<file path="src/rtl/time_pkg.sv">
// rtl/time_pkg.sv - shared field widths, limits, digit indices and BCD helpers
// for the time display.
package time_pkg;

  localparam int HOURS_W    = 5;
  localparam int MINS_W     = 6;
  localparam int SECS_W     = 6;
  localparam int NUM_DIGITS = 6;

  localparam logic [5:0] MAX_HOURS     = 6'd23;
  localparam logic [5:0] MAX_MINS_SECS = 6'd59;

  localparam logic [2:0] DIG_SECS_U  = 3'd0;
  localparam logic [2:0] DIG_SECS_T  = 3'd1;
  localparam logic [2:0] DIG_MINS_U  = 3'd2;
  localparam logic [2:0] DIG_MINS_T  = 3'd3;
  localparam logic [2:0] DIG_HOURS_U = 3'd4;
  localparam logic [2:0] DIG_HOURS_T = 3'd5;

  localparam logic [3:0] DASH  = 4'd10;
  localparam logic [3:0] BLANK = 4'd15;

  typedef struct packed {
    logic [3:0] tens;
    logic [3:0] units;
  } bcd_t;

  // Comparison ladder instead of a divider; only valid for v <= 59.
  function automatic bcd_t split_bcd(input logic [5:0] v);
    bcd_t r;
    if (v >= 6'd50) begin
      r.tens = 4'd5; r.units = 4'(v - 6'd50);
    end else if (v >= 6'd40) begin
      r.tens = 4'd4; r.units = 4'(v - 6'd40);
    end else if (v >= 6'd30) begin
      r.tens = 4'd3; r.units = 4'(v - 6'd30);
    end else if (v >= 6'd20) begin
      r.tens = 4'd2; r.units = 4'(v - 6'd20);
    end else if (v >= 6'd10) begin
      r.tens = 4'd1; r.units = 4'(v - 6'd10);
    end else begin
      r.tens = 4'd0; r.units = v[3:0];
    end
    return r;
  endfunction

  function automatic bcd_t field_digits(input logic [5:0] v, input logic [5:0] max_v);
    bcd_t r;
    if (v > max_v) begin
      r.tens  = DASH;
      r.units = DASH;
    end else begin
      r = split_bcd(v);
    end
    return r;
  endfunction

endpackage

</file>
<file path="src/rtl/seg7_encode.sv">
// rtl/seg7_encode.sv - 4-bit code to active-high {g,f,e,d,c,b,a} segments;
// 0-9 digits, 10 dash, 11-15 blank.
module seg7_encode (
  input  logic [3:0] code,
  output logic [6:0] seg
);

  always_comb begin
    seg = 7'b0000000;
    case (code)
      4'd0:    seg = 7'b0111111;
      4'd1:    seg = 7'b0000110;
      4'd2:    seg = 7'b1011011;
      4'd3:    seg = 7'b1001111;
      4'd4:    seg = 7'b1100110;
      4'd5:    seg = 7'b1101101;
      4'd6:    seg = 7'b1111101;
      4'd7:    seg = 7'b0000111;
      4'd8:    seg = 7'b1111111;
      4'd9:    seg = 7'b1101111;
      4'd10:   seg = 7'b1000000;
      default: seg = 7'b0000000;
    endcase
  end

endmodule

</file>
<file path="src/rtl/time_display_mux.sv">
// rtl/time_display_mux.sv - 6-digit multiplexed HH.MM.SS display driver with
// per-frame snapshot, anode guard blanking and buzzer blink.
module time_display_mux
  import time_pkg::*;
#(
  parameter int SCAN_DIV       = 100000,
  parameter int GUARD          = 16,
  parameter int BLINK_TICKS    = 250,
  parameter int SEG_ACTIVE_LOW = 1,
  parameter int AN_ACTIVE_LOW  = 1
) (
  input  logic                  clk,
  input  logic                  reset,
  input  logic                  en,
  input  logic [HOURS_W-1:0]    hours,
  input  logic [MINS_W-1:0]     mins,
  input  logic [SECS_W-1:0]     secs,
  input  logic                  buzzer,
  output logic [NUM_DIGITS-1:0] an,
  output logic [6:0]            seg,
  output logic                  dp
);

  localparam int CW = $clog2(SCAN_DIV);
  localparam int BW = (BLINK_TICKS > 1) ? $clog2(BLINK_TICKS) : 1;
  localparam logic [CW-1:0] SCAN_LAST  = CW'(SCAN_DIV - 1);
  localparam logic [CW-1:0] GUARD_END  = CW'(GUARD);
  localparam logic [BW-1:0] BLINK_LAST = BW'(BLINK_TICKS - 1);
  localparam logic [NUM_DIGITS-1:0] AN_IDLE = (AN_ACTIVE_LOW != 0) ? '1 : '0;
  localparam logic [6:0] SEG_IDLE = (SEG_ACTIVE_LOW != 0) ? 7'h7f : 7'h00;
  localparam logic DP_IDLE = (SEG_ACTIVE_LOW != 0);

  logic [CW-1:0]         scan_cnt_q, scan_cnt_d;
  logic [2:0]            digit_idx_q, digit_idx_d;
  logic [BW-1:0]         blink_cnt_q, blink_cnt_d;
  logic                  blink_phase_q, blink_phase_d;
  logic                  first_q, first_d;
  logic [HOURS_W-1:0]    snap_hours_q, snap_hours_d;
  logic [MINS_W-1:0]     snap_mins_q, snap_mins_d;
  logic [SECS_W-1:0]     snap_secs_q, snap_secs_d;
  logic                  snap_buzzer_q, snap_buzzer_d;
  logic [NUM_DIGITS-1:0] an_q, an_d;
  logic [6:0]            seg_q, seg_d;
  logic                  dp_q, dp_d;

  logic                  slot_end, frame_end;
  logic [3:0]            code;
  logic [6:0]            seg_hi;
  logic [NUM_DIGITS-1:0] an_act;
  logic                  dp_act;
  bcd_t                  hr_bcd, mn_bcd, sc_bcd;

  always_comb begin
    slot_end  = (scan_cnt_q == SCAN_LAST);
    frame_end = slot_end && (digit_idx_q == DIG_HOURS_T);

    scan_cnt_d  = slot_end ? '0 : scan_cnt_q + CW'(1);
    digit_idx_d = digit_idx_q;
    if (slot_end) digit_idx_d = frame_end ? DIG_SECS_U : digit_idx_q + 3'd1;

    // Snapshot on the first edge out of reset and whenever a new frame starts.
    first_d       = 1'b0;
    snap_hours_d  = snap_hours_q;
    snap_mins_d   = snap_mins_q;
    snap_secs_d   = snap_secs_q;
    snap_buzzer_d = snap_buzzer_q;
    if (first_q || frame_end) begin
      snap_hours_d  = hours;
      snap_mins_d   = mins;
      snap_secs_d   = secs;
      snap_buzzer_d = buzzer;
    end

    blink_cnt_d   = blink_cnt_q;
    blink_phase_d = blink_phase_q;
    if (!snap_buzzer_q) begin
      blink_cnt_d   = '0;
      blink_phase_d = 1'b0;
    end else if (slot_end) begin
      if (blink_cnt_q == BLINK_LAST) begin
        blink_cnt_d   = '0;
        blink_phase_d = ~blink_phase_q;
      end else begin
        blink_cnt_d = blink_cnt_q + BW'(1);
      end
    end
  end

  always_comb begin
    hr_bcd = field_digits({1'b0, snap_hours_q}, MAX_HOURS);
    mn_bcd = field_digits(snap_mins_q, MAX_MINS_SECS);
    sc_bcd = field_digits(snap_secs_q, MAX_MINS_SECS);
    code   = BLANK;
    case (digit_idx_q)
      DIG_SECS_U:  code = sc_bcd.units;
      DIG_SECS_T:  code = sc_bcd.tens;
      DIG_MINS_U:  code = mn_bcd.units;
      DIG_MINS_T:  code = mn_bcd.tens;
      DIG_HOURS_U: code = hr_bcd.units;
      DIG_HOURS_T: code = hr_bcd.tens;
      default:     code = BLANK;
    endcase
  end

  seg7_encode u_seg7_encode (
    .code (code),
    .seg  (seg_hi)
  );

  always_comb begin
    an_act = '0;
    if ((scan_cnt_q >= GUARD_END) && en && !(snap_buzzer_q && blink_phase_q))
      an_act = NUM_DIGITS'(1) << digit_idx_q;
    dp_act = (digit_idx_q == DIG_MINS_U) || (digit_idx_q == DIG_HOURS_U);
    an_d   = (AN_ACTIVE_LOW != 0) ? ~an_act : an_act;
    seg_d  = (SEG_ACTIVE_LOW != 0) ? ~seg_hi : seg_hi;
    dp_d   = (SEG_ACTIVE_LOW != 0) ? ~dp_act : dp_act;
  end

  always_ff @(posedge clk or posedge reset) begin
    if (reset) begin
      scan_cnt_q    <= '0;
      digit_idx_q   <= '0;
      blink_cnt_q   <= '0;
      blink_phase_q <= 1'b0;
      first_q       <= 1'b1;
      snap_hours_q  <= '0;
      snap_mins_q   <= '0;
      snap_secs_q   <= '0;
      snap_buzzer_q <= 1'b0;
      an_q          <= AN_IDLE;
      seg_q         <= SEG_IDLE;
      dp_q          <= DP_IDLE;
    end else begin
      scan_cnt_q    <= scan_cnt_d;
      digit_idx_q   <= digit_idx_d;
      blink_cnt_q   <= blink_cnt_d;
      blink_phase_q <= blink_phase_d;
      first_q       <= first_d;
      snap_hours_q  <= snap_hours_d;
      snap_mins_q   <= snap_mins_d;
      snap_secs_q   <= snap_secs_d;
      snap_buzzer_q <= snap_buzzer_d;
      an_q          <= an_d;
      seg_q         <= seg_d;
      dp_q          <= dp_d;
    end
  end

  assign an  = an_q;
  assign seg = seg_q;
  assign dp  = dp_q;

endmodule

</file>
<file path="config.mk">
export PLATFORM = asap7
export DESIGN_NAME = time_display_mux
export DESIGN_NICKNAME = d
export VERILOG_FILES = /design/src/rtl/time_pkg.sv /design/src/rtl/seg7_encode.sv /design/src/rtl/time_display_mux.sv
export SDC_FILE = /design/constraint.sdc
export NUM_CORES = 1
export LEC_CHECK = 0
export BUFFER_PORTS_ARGS = -buffer_cell BUFx2_ASAP7_75t_R
export CORE_ASPECT_RATIO = 2
export CORE_MARGIN = 1.5
export CORE_UTILIZATION = 60
export CORNER = TC
export DETAILED_ROUTE_END_ITERATION = 7
export PLACE_DENSITY_LB_ADDON = 0.12
export SYNTH_ARGS = -nofsm -noshare
export SYNTH_HDL_FRONTEND = slang
export SYNTH_SLANG_ARGS = --single-unit
</file>
<file path="constraint.sdc">
# times in ps, capacitances in fF
create_clock -name clk -period 550 [get_ports clk]
set_clock_uncertainty 15 [all_clocks]
set_input_delay 0 -clock clk [delete_from_list [all_inputs] [get_ports clk]]
set_output_delay 0 -clock clk [all_outputs]
set_load 0.5 [all_outputs]
</file>
## Yosys cells after proc, flatten, opt, wreduce, memory -nomap -nowiden

Memories as Yosys holds them, arrays and structs flattened.
Cells that the tools add are included.

| storage, ports and cells | value |
|---|---|
| input port bits | 21 |
| memories kept | 1 |
| memory bits (read-only) | 112 |
| register bits | 62 |
| word-level logic and storage cells | 95 |

| operators by class | value |
|---|---|
| eq/ne operators | 9 |
| mux-type cells | 26 |
| $lt $le $gt $ge | 17 |
| reductions and logical operators | 9 |
| add/sub/neg operators | 16 |
| shift-type cells | 1 |
| bitwise logic cells | 4 |

Memory list:

| memory | depth | width | read ports | clocked after memory_dff | write ports | RTL line | text |
|---|---|---|---|---|---|---|---|
| (name not given) | 16 | 7 | 1 | 0 | 0 | seg7_encode.sv:10 | `case (code)` |

Operator list:

| operator | count |
|---|---|
| $mux 8 | 6 |
| $mux 6 | 7 |
| $sub 4x4->4 const B | 8 |
| $mux 7 | 4 |
| $ge 6x5->1 const B | 4 |
| $ge 6x6->1 const B | 4 |
| $pmux 4 s6 | 1 |
| $add 17x1->17 const B | 1 |
| $eq 17x17->1 const B | 1 |
| $ge 17x5->1 const B | 1 |
| $mux 17 | 1 |
| $mux 5 | 3 |
| $ge 6x4->1 const B | 2 |
| $gt 6x6->1 const B | 2 |
| $sub 4x3->4 const B | 3 |
| $ge 5x5->1 const B | 2 |
| $add 8x1->8 const B | 1 |
| $eq 8x8->1 const B | 1 |
| $sub 4x2->4 const B | 2 |
| $not 7->7 | 1 |
| $eq 3x2->1 const B | 2 |
| $eq 3x3->1 const B | 2 |
| $not 6->6 | 1 |
| $shl 1x3->6 const A | 1 |
| 13 further kinds | 21 |

## Longest topological paths before layout

An unclocked memory read counts as a cell.

| logic depth | value |
|---|---|
| depth after elaboration | 10 |
| depth in mapped cells | 9 |
| depth with buffers taken out | 8 |

## Hierarchy

A second synthesis with hierarchy kept.

| second synthesis, totals | value |
|---|---|
| cells, all modules | 414 |
| area, all modules | 55.681 um2 |

Modules (own cells, without submodules):

| module | seq. area each (um2) | instances | cells each | area an instance (um2) |
|---|---|---|---|---|
| time_display_mux | 23.503 | 1 | 388 | 52.955 |
| seg7_encode | 0.000 | 1 | 26 | 2.726 |

## Worst setup path before layout

Ideal clock, no wire load.

| timing path | value |
|---|---|
| path kind | register to register |
| start point | register scan_cnt_q[0] |
| end point | register scan_cnt_q[16] |
| path buffers | 0 |
| slack | 145.7 ps |
| data required time | 526.4 ps |
| cell stages (with the launch flop) | 9 |
| data arrival time | 380.7 ps |
| path through | DFFASRHQNx1 > OR5x1 > OR3x1 > OR5x1 > OR3x1 > OR2x2 > OR3x1 > AND3x1 > AO21x1 |

| between the ends | value |
|---|---|
| longest elaborated chain between the ends | 2 |

RTL lines:

| element | RTL line | text |
|---|---|---|
| from (decl) | time_display_mux.sv:33 | `logic [CW-1:0] scan_cnt_q, scan_cnt_d;` |
| from (signal assigned) | time_display_mux.sv:135 | `scan_cnt_q <= scan_cnt_d;` |
| $add 17x1->17 / $eq 17x17->1 (equally long branches) | time_display_mux.sv:57, time_display_mux.sv:54 |  |
| $mux 17 (*) | time_display_mux.sv:57 | `scan_cnt_d = slot_end ? '0 : scan_cnt_q + CW'(1);` |
| net scan_cnt_d[16] | time_display_mux.sv:33 |  |

Mark *: on every way through the listed nets, which the timed path passes. The rest lies on a longest branch.
A chain may end at the register's enable or synchronous reset.

## Worst setup path in the final report

| timing path | value |
|---|---|
| start point | register scan_cnt_q[0] |
| end point | register snap_secs_q[2] |

| between the ends | value |
|---|---|
| longest elaborated chain between the ends | 3 |

RTL lines:

| element | RTL line | text |
|---|---|---|
| $eq 17x17->1 | time_display_mux.sv:54 | `slot_end = (scan_cnt_q == SCAN_LAST);` |
| $logic_and 1x1->1 | time_display_mux.sv:55 | `frame_end = slot_end && (digit_idx_q == DIG_HOURS_T);` |
| $logic_or 1x1->1 | time_display_mux.sv:67 | `if (first_q \|\| frame_end) begin` |
| to (signal assigned) | time_display_mux.sv:142 | `snap_secs_q <= snap_secs_d;` |
| to (decl) | time_display_mux.sv:40 | `logic [SECS_W-1:0] snap_secs_q, snap_secs_d;` |

Every way passes these cells.

==> results.py <==
metrics = {
    "run_status": {
        "outcome": "completed",
    },
    "setup_path": {
        "timing.rr.start": "scan_cnt_q[0]",
        "setup.worst_path.class": "flip-flop to flip-flop",
        "cp.arrival_ps": 485,
        "cp-end-kind": "flip-flop",
        "crit_end": "snap_secs_q[2]",
        "worstSetupStartpoint": "scan_cnt_q[0]",
        "crit_fanout": 28,
        "worst-r2r-cell-count": 7,
        "cp.required_ps": 592,
        "worstReg2RegEnd": "snap_secs_q[2]",
        "reg2reg_slack_ps": 107,
        "worstSetupStartpointType": "flip-flop",
    },
    "cells_and_area": {
        "fin_nets": 596,
        "drive_gt1_share_pct": 36.5,
        "antenna_cells": 0,
        "area_delta_synth_final_pct": 25.1,
    },
    "timing": {
        "max_slew_margin_pct": 53.9,
        "rsz0062_at_grt": "false",
        "hold_viol": 0,
        "fin_setup_tns_ps": 0,
        "fmax_mhz": 2260,
        "tightest_slew_ps": 147,
        "slew_viol_final": 0,
        "finalSetupViolCount": 0,
        "min_period_over_period_pct": 80.5,
        "min_period_ps": 443,
    },
    "yosys": {
        "synth_comb_area_leader": "simple AND/OR/NAND/NOR gates",
        "syn_area_um2": 55.6,
        "synth_cells": 411,
        "ys_ff_latch": 62,
        "synth_area_per_cell_um2": 0.135,
        "synth-xor-area-share_pct": 5.77,
        "ys_warn_count": 1,
        "ys_seq_area_share_pct": 42.2,
        "ys_types": 28,
        "synth_compound_area_share_pct": 17.5,
        "yosys.area_share.simple_pct": 27.8,
        "synth_adder_area_share_pct": 0,
    },
    "route": {
        "ant_nets": 0,
        "drt-wirelength-per-cell_um": 1.63,
        "vias": 4214,
        "vias_per_cell": 6.23,
        "routed_wl_mm": 1.10,
        "first_pass_iters": 4,
        "drtIter0Drc": 68,
        "drcViolationCount": 0,
    },
    "die": {
        "die_h_um": 16.6,
        "ios": 35,
        "core_um2": 89.3,
        "start_util_pct": 62.3,
        "fp.dieW_um": 9.81,
        "dieArea_um2": 163,
        "row_count": 49,
    },
    "place": {
        "portBuffers": 34,
        "post-dp-hpwl_um": 793,
        "gp_congestion": 0.568,
    },
    "job": {
        "cap_violations": 0,
    },
    "clock_tree": {
        "cts_max_level": 3,
        "holdBufCountCts": 79,
        "cts_resized": 0,
        "cts_tree": "built",
        "cts_buffer_depth": 2,
        "cts.sinks": 62,
        "cts_root_buf": "BUFx4",
        "postCtsSetupRepairBufs": 0,
        "cts.clk_slew.worst_paths_ps": 21,
        "clock_latency_ps": 62,
        "numCtsBuffers": 9,
    },
    "pwr": {
        "p_clk_share_pct": 34.0,
        "p_comb_share_pct": 26.2,
        "pwr-share-seq_pct": 39.9,
        "power_uw": 290,
        "intPower_uw": 200,
        "p_sw_uw": 90.5,
        "p_per_area_nw_per_um2": 4170,
        "p_sw_share_pct": 31.2,
        "ir_drop_uv": 1170,
        "p_leak_uw": 0.0497,
    },
    "global_route": {
        "grt_use_total_pct": 8.55,
        "grt_pass1_vias": 4133,
        "grt_pass1_wl_mm": 1.84,
        "grt_max_degree": 46,
        "grt-ovfl-total": 0,
    },
    "hold_path": {
        "hp-class": "input pin to flip-flop",
        "hp-start": "en",
    },
}
-- cell type report --
cell class,count,area (µm²)
tie cells,63,2.76
fillers,440,19.7
flip-flops and latches,62,23.5
repair buffers,116,8.50
clock buffers,14,1.65
multi-input cells,279,28.4
inverters,44,1.94
well taps,98,2.86
-- per-layer routing --
layer / track usage (%) / vias up / wire (µm)
M1: - / 1669 / -
M2: 14.1 / 2295 / 320
M3: 21.4 / 201 / 676
M4: 1.92 / 49 / 62
M5: 3.32 / 0 / 41
M6: 0 / 0 / 0
M7: 0 / - / 0
-- power groups by stage --
stage               Clock [µW]  Sequential [µW]  Combinational, µW
finish                    98.6              116               75.9
global route               105              116               80.2
CTS                       99.4              116               75.5
detailed placement           0              118               64.7
global placement             0              118               64.0
floorplan                    0              110               62.0
-- cell usage in the layout (no fill, tap or decap), types with 4 or more instances in the layout --
cell type / netlist / final
OAI21x1: 10 / 10
AND2x2: 18 / 18
BUFx2: 24 / 115
NAND2x1: 18 / 18
BUFx4: 0 / 9
AND4x1: 12 / 12
OR2x2: 10 / 10
OA21x2: 18 / 18
AO21x1: 37 / 37
OR3x1: 28 / 28
XNOR2x2: 9 / 9
OR5x1: 4 / 4
OR4x1: 10 / 10
AND3x1: 26 / 26
DFFASRHQNx1: 62 / 62
TIEHIx1: 1 / 62
XOR2x2: 11 / 11
NOR2x1: 36 / 36
INVx1: 44 / 43
AOI211x1: 4 / 4
OA211x2: 13 / 13
-- kinds of logic after synthesis --
kind of cell,count (synthesis)
AO/OA/AOI/OAI,91
flip-flops,62
other,2
XOR/XNOR,20
buffers and inverters,68
AND/OR/NAND/NOR,168
-- worst min path at each step --
stage	to	slack [ps]	cells past startpoint
2_1_floorplan	snap_secs_q[1]	-7	1
3_3_place_gp	snap_mins_q[1]	8	2
3_5_place_dp	snap_mins_q[1]	9	2
5_1_grt	an[5]	3	6
4_1_cts	an[5]	2	6
6_report	an[5]	5	6
-- state kept, by name, summed over array words and instances, names as in the netlist --
signal / flops
seg: 7
first_q: 1
dp: 1
an: 6
blink_cnt_q: 8
blink_phase_q: 1
snap_buzzer_q: 1
snap_hours_q: 5
digit_idx_q: 3
scan_cnt_q: 17
snap_secs_q: 6
snap_mins_q: 6
-- stage by stage --
stage / utilization (%) / worst slack (ps) / hold slack [ps] / cell area [µm²] / cells
after floorplan: - / 146 / -7.10 / 58.3 / 472
after global placement: 69.6 / 133 / 8.30 / 62.2 / 583
after detailed placement: 69.6 / 125 / 8.83 / 62.2 / 583
after CTS: 77.9 / 115 / 2.40 / 69.6 / 676
after global routing: 77.9 / 95.2 / 2.79 / 69.6 / 676
final: 77.9 / 107 / 4.63 / 69.6 / 676
-- cell usage after synthesis, drive strengths merged --
| cell | instances | area share [%] |
|---|---|---|
| OA21 | 18 | 3.3 |
| BUF | 24 | 3.1 |
| NOR3 | 3 | 0.86 |
| OAI22 | 1 | 0.26 |
| OR3 | 28 | 4.4 |
| AND2 | 18 | 2.8 |
| NOR2 | 36 | 5.7 |
| AO21 | 37 | 5.8 |
| NAND2 | 18 | 2.8 |
| AND5 | 3 | 0.63 |
| XNOR2 | 9 | 2.6 |
| AOI21 | 3 | 0.63 |
| XOR2 | 11 | 3.2 |
| AND3 | 26 | 4.1 |
| AOI221 | 1 | 0.37 |
| AOI211 | 4 | 1.3 |
| AND4 | 12 | 2.2 |
| TIELO | 1 | 0.079 |
| AO32 | 3 | 0.63 |
| OAI21 | 10 | 2.1 |
| OA31 | 1 | 0.39 |
| DFFASRHQN | 62 | 42 |
| TIEHI | 1 | 0.079 |
| OR4 | 10 | 1.8 |
| INV | 44 | 3.5 |
| OA211 | 13 | 2.7 |
| OR2 | 10 | 1.6 |
| OR5 | 4 | 0.84 |
-- worst max-delay path, cell delays in order (launching register included) --
cell         delay (ps)
DFFASRHQNx1          79
OR5x1                65
OR3x1                76
OAI21x1              61
BUFx3                64
NOR2x1               21
AO21x1               27
BUFx2                20
No activity file was read; power rests on OpenSTA's default activity.
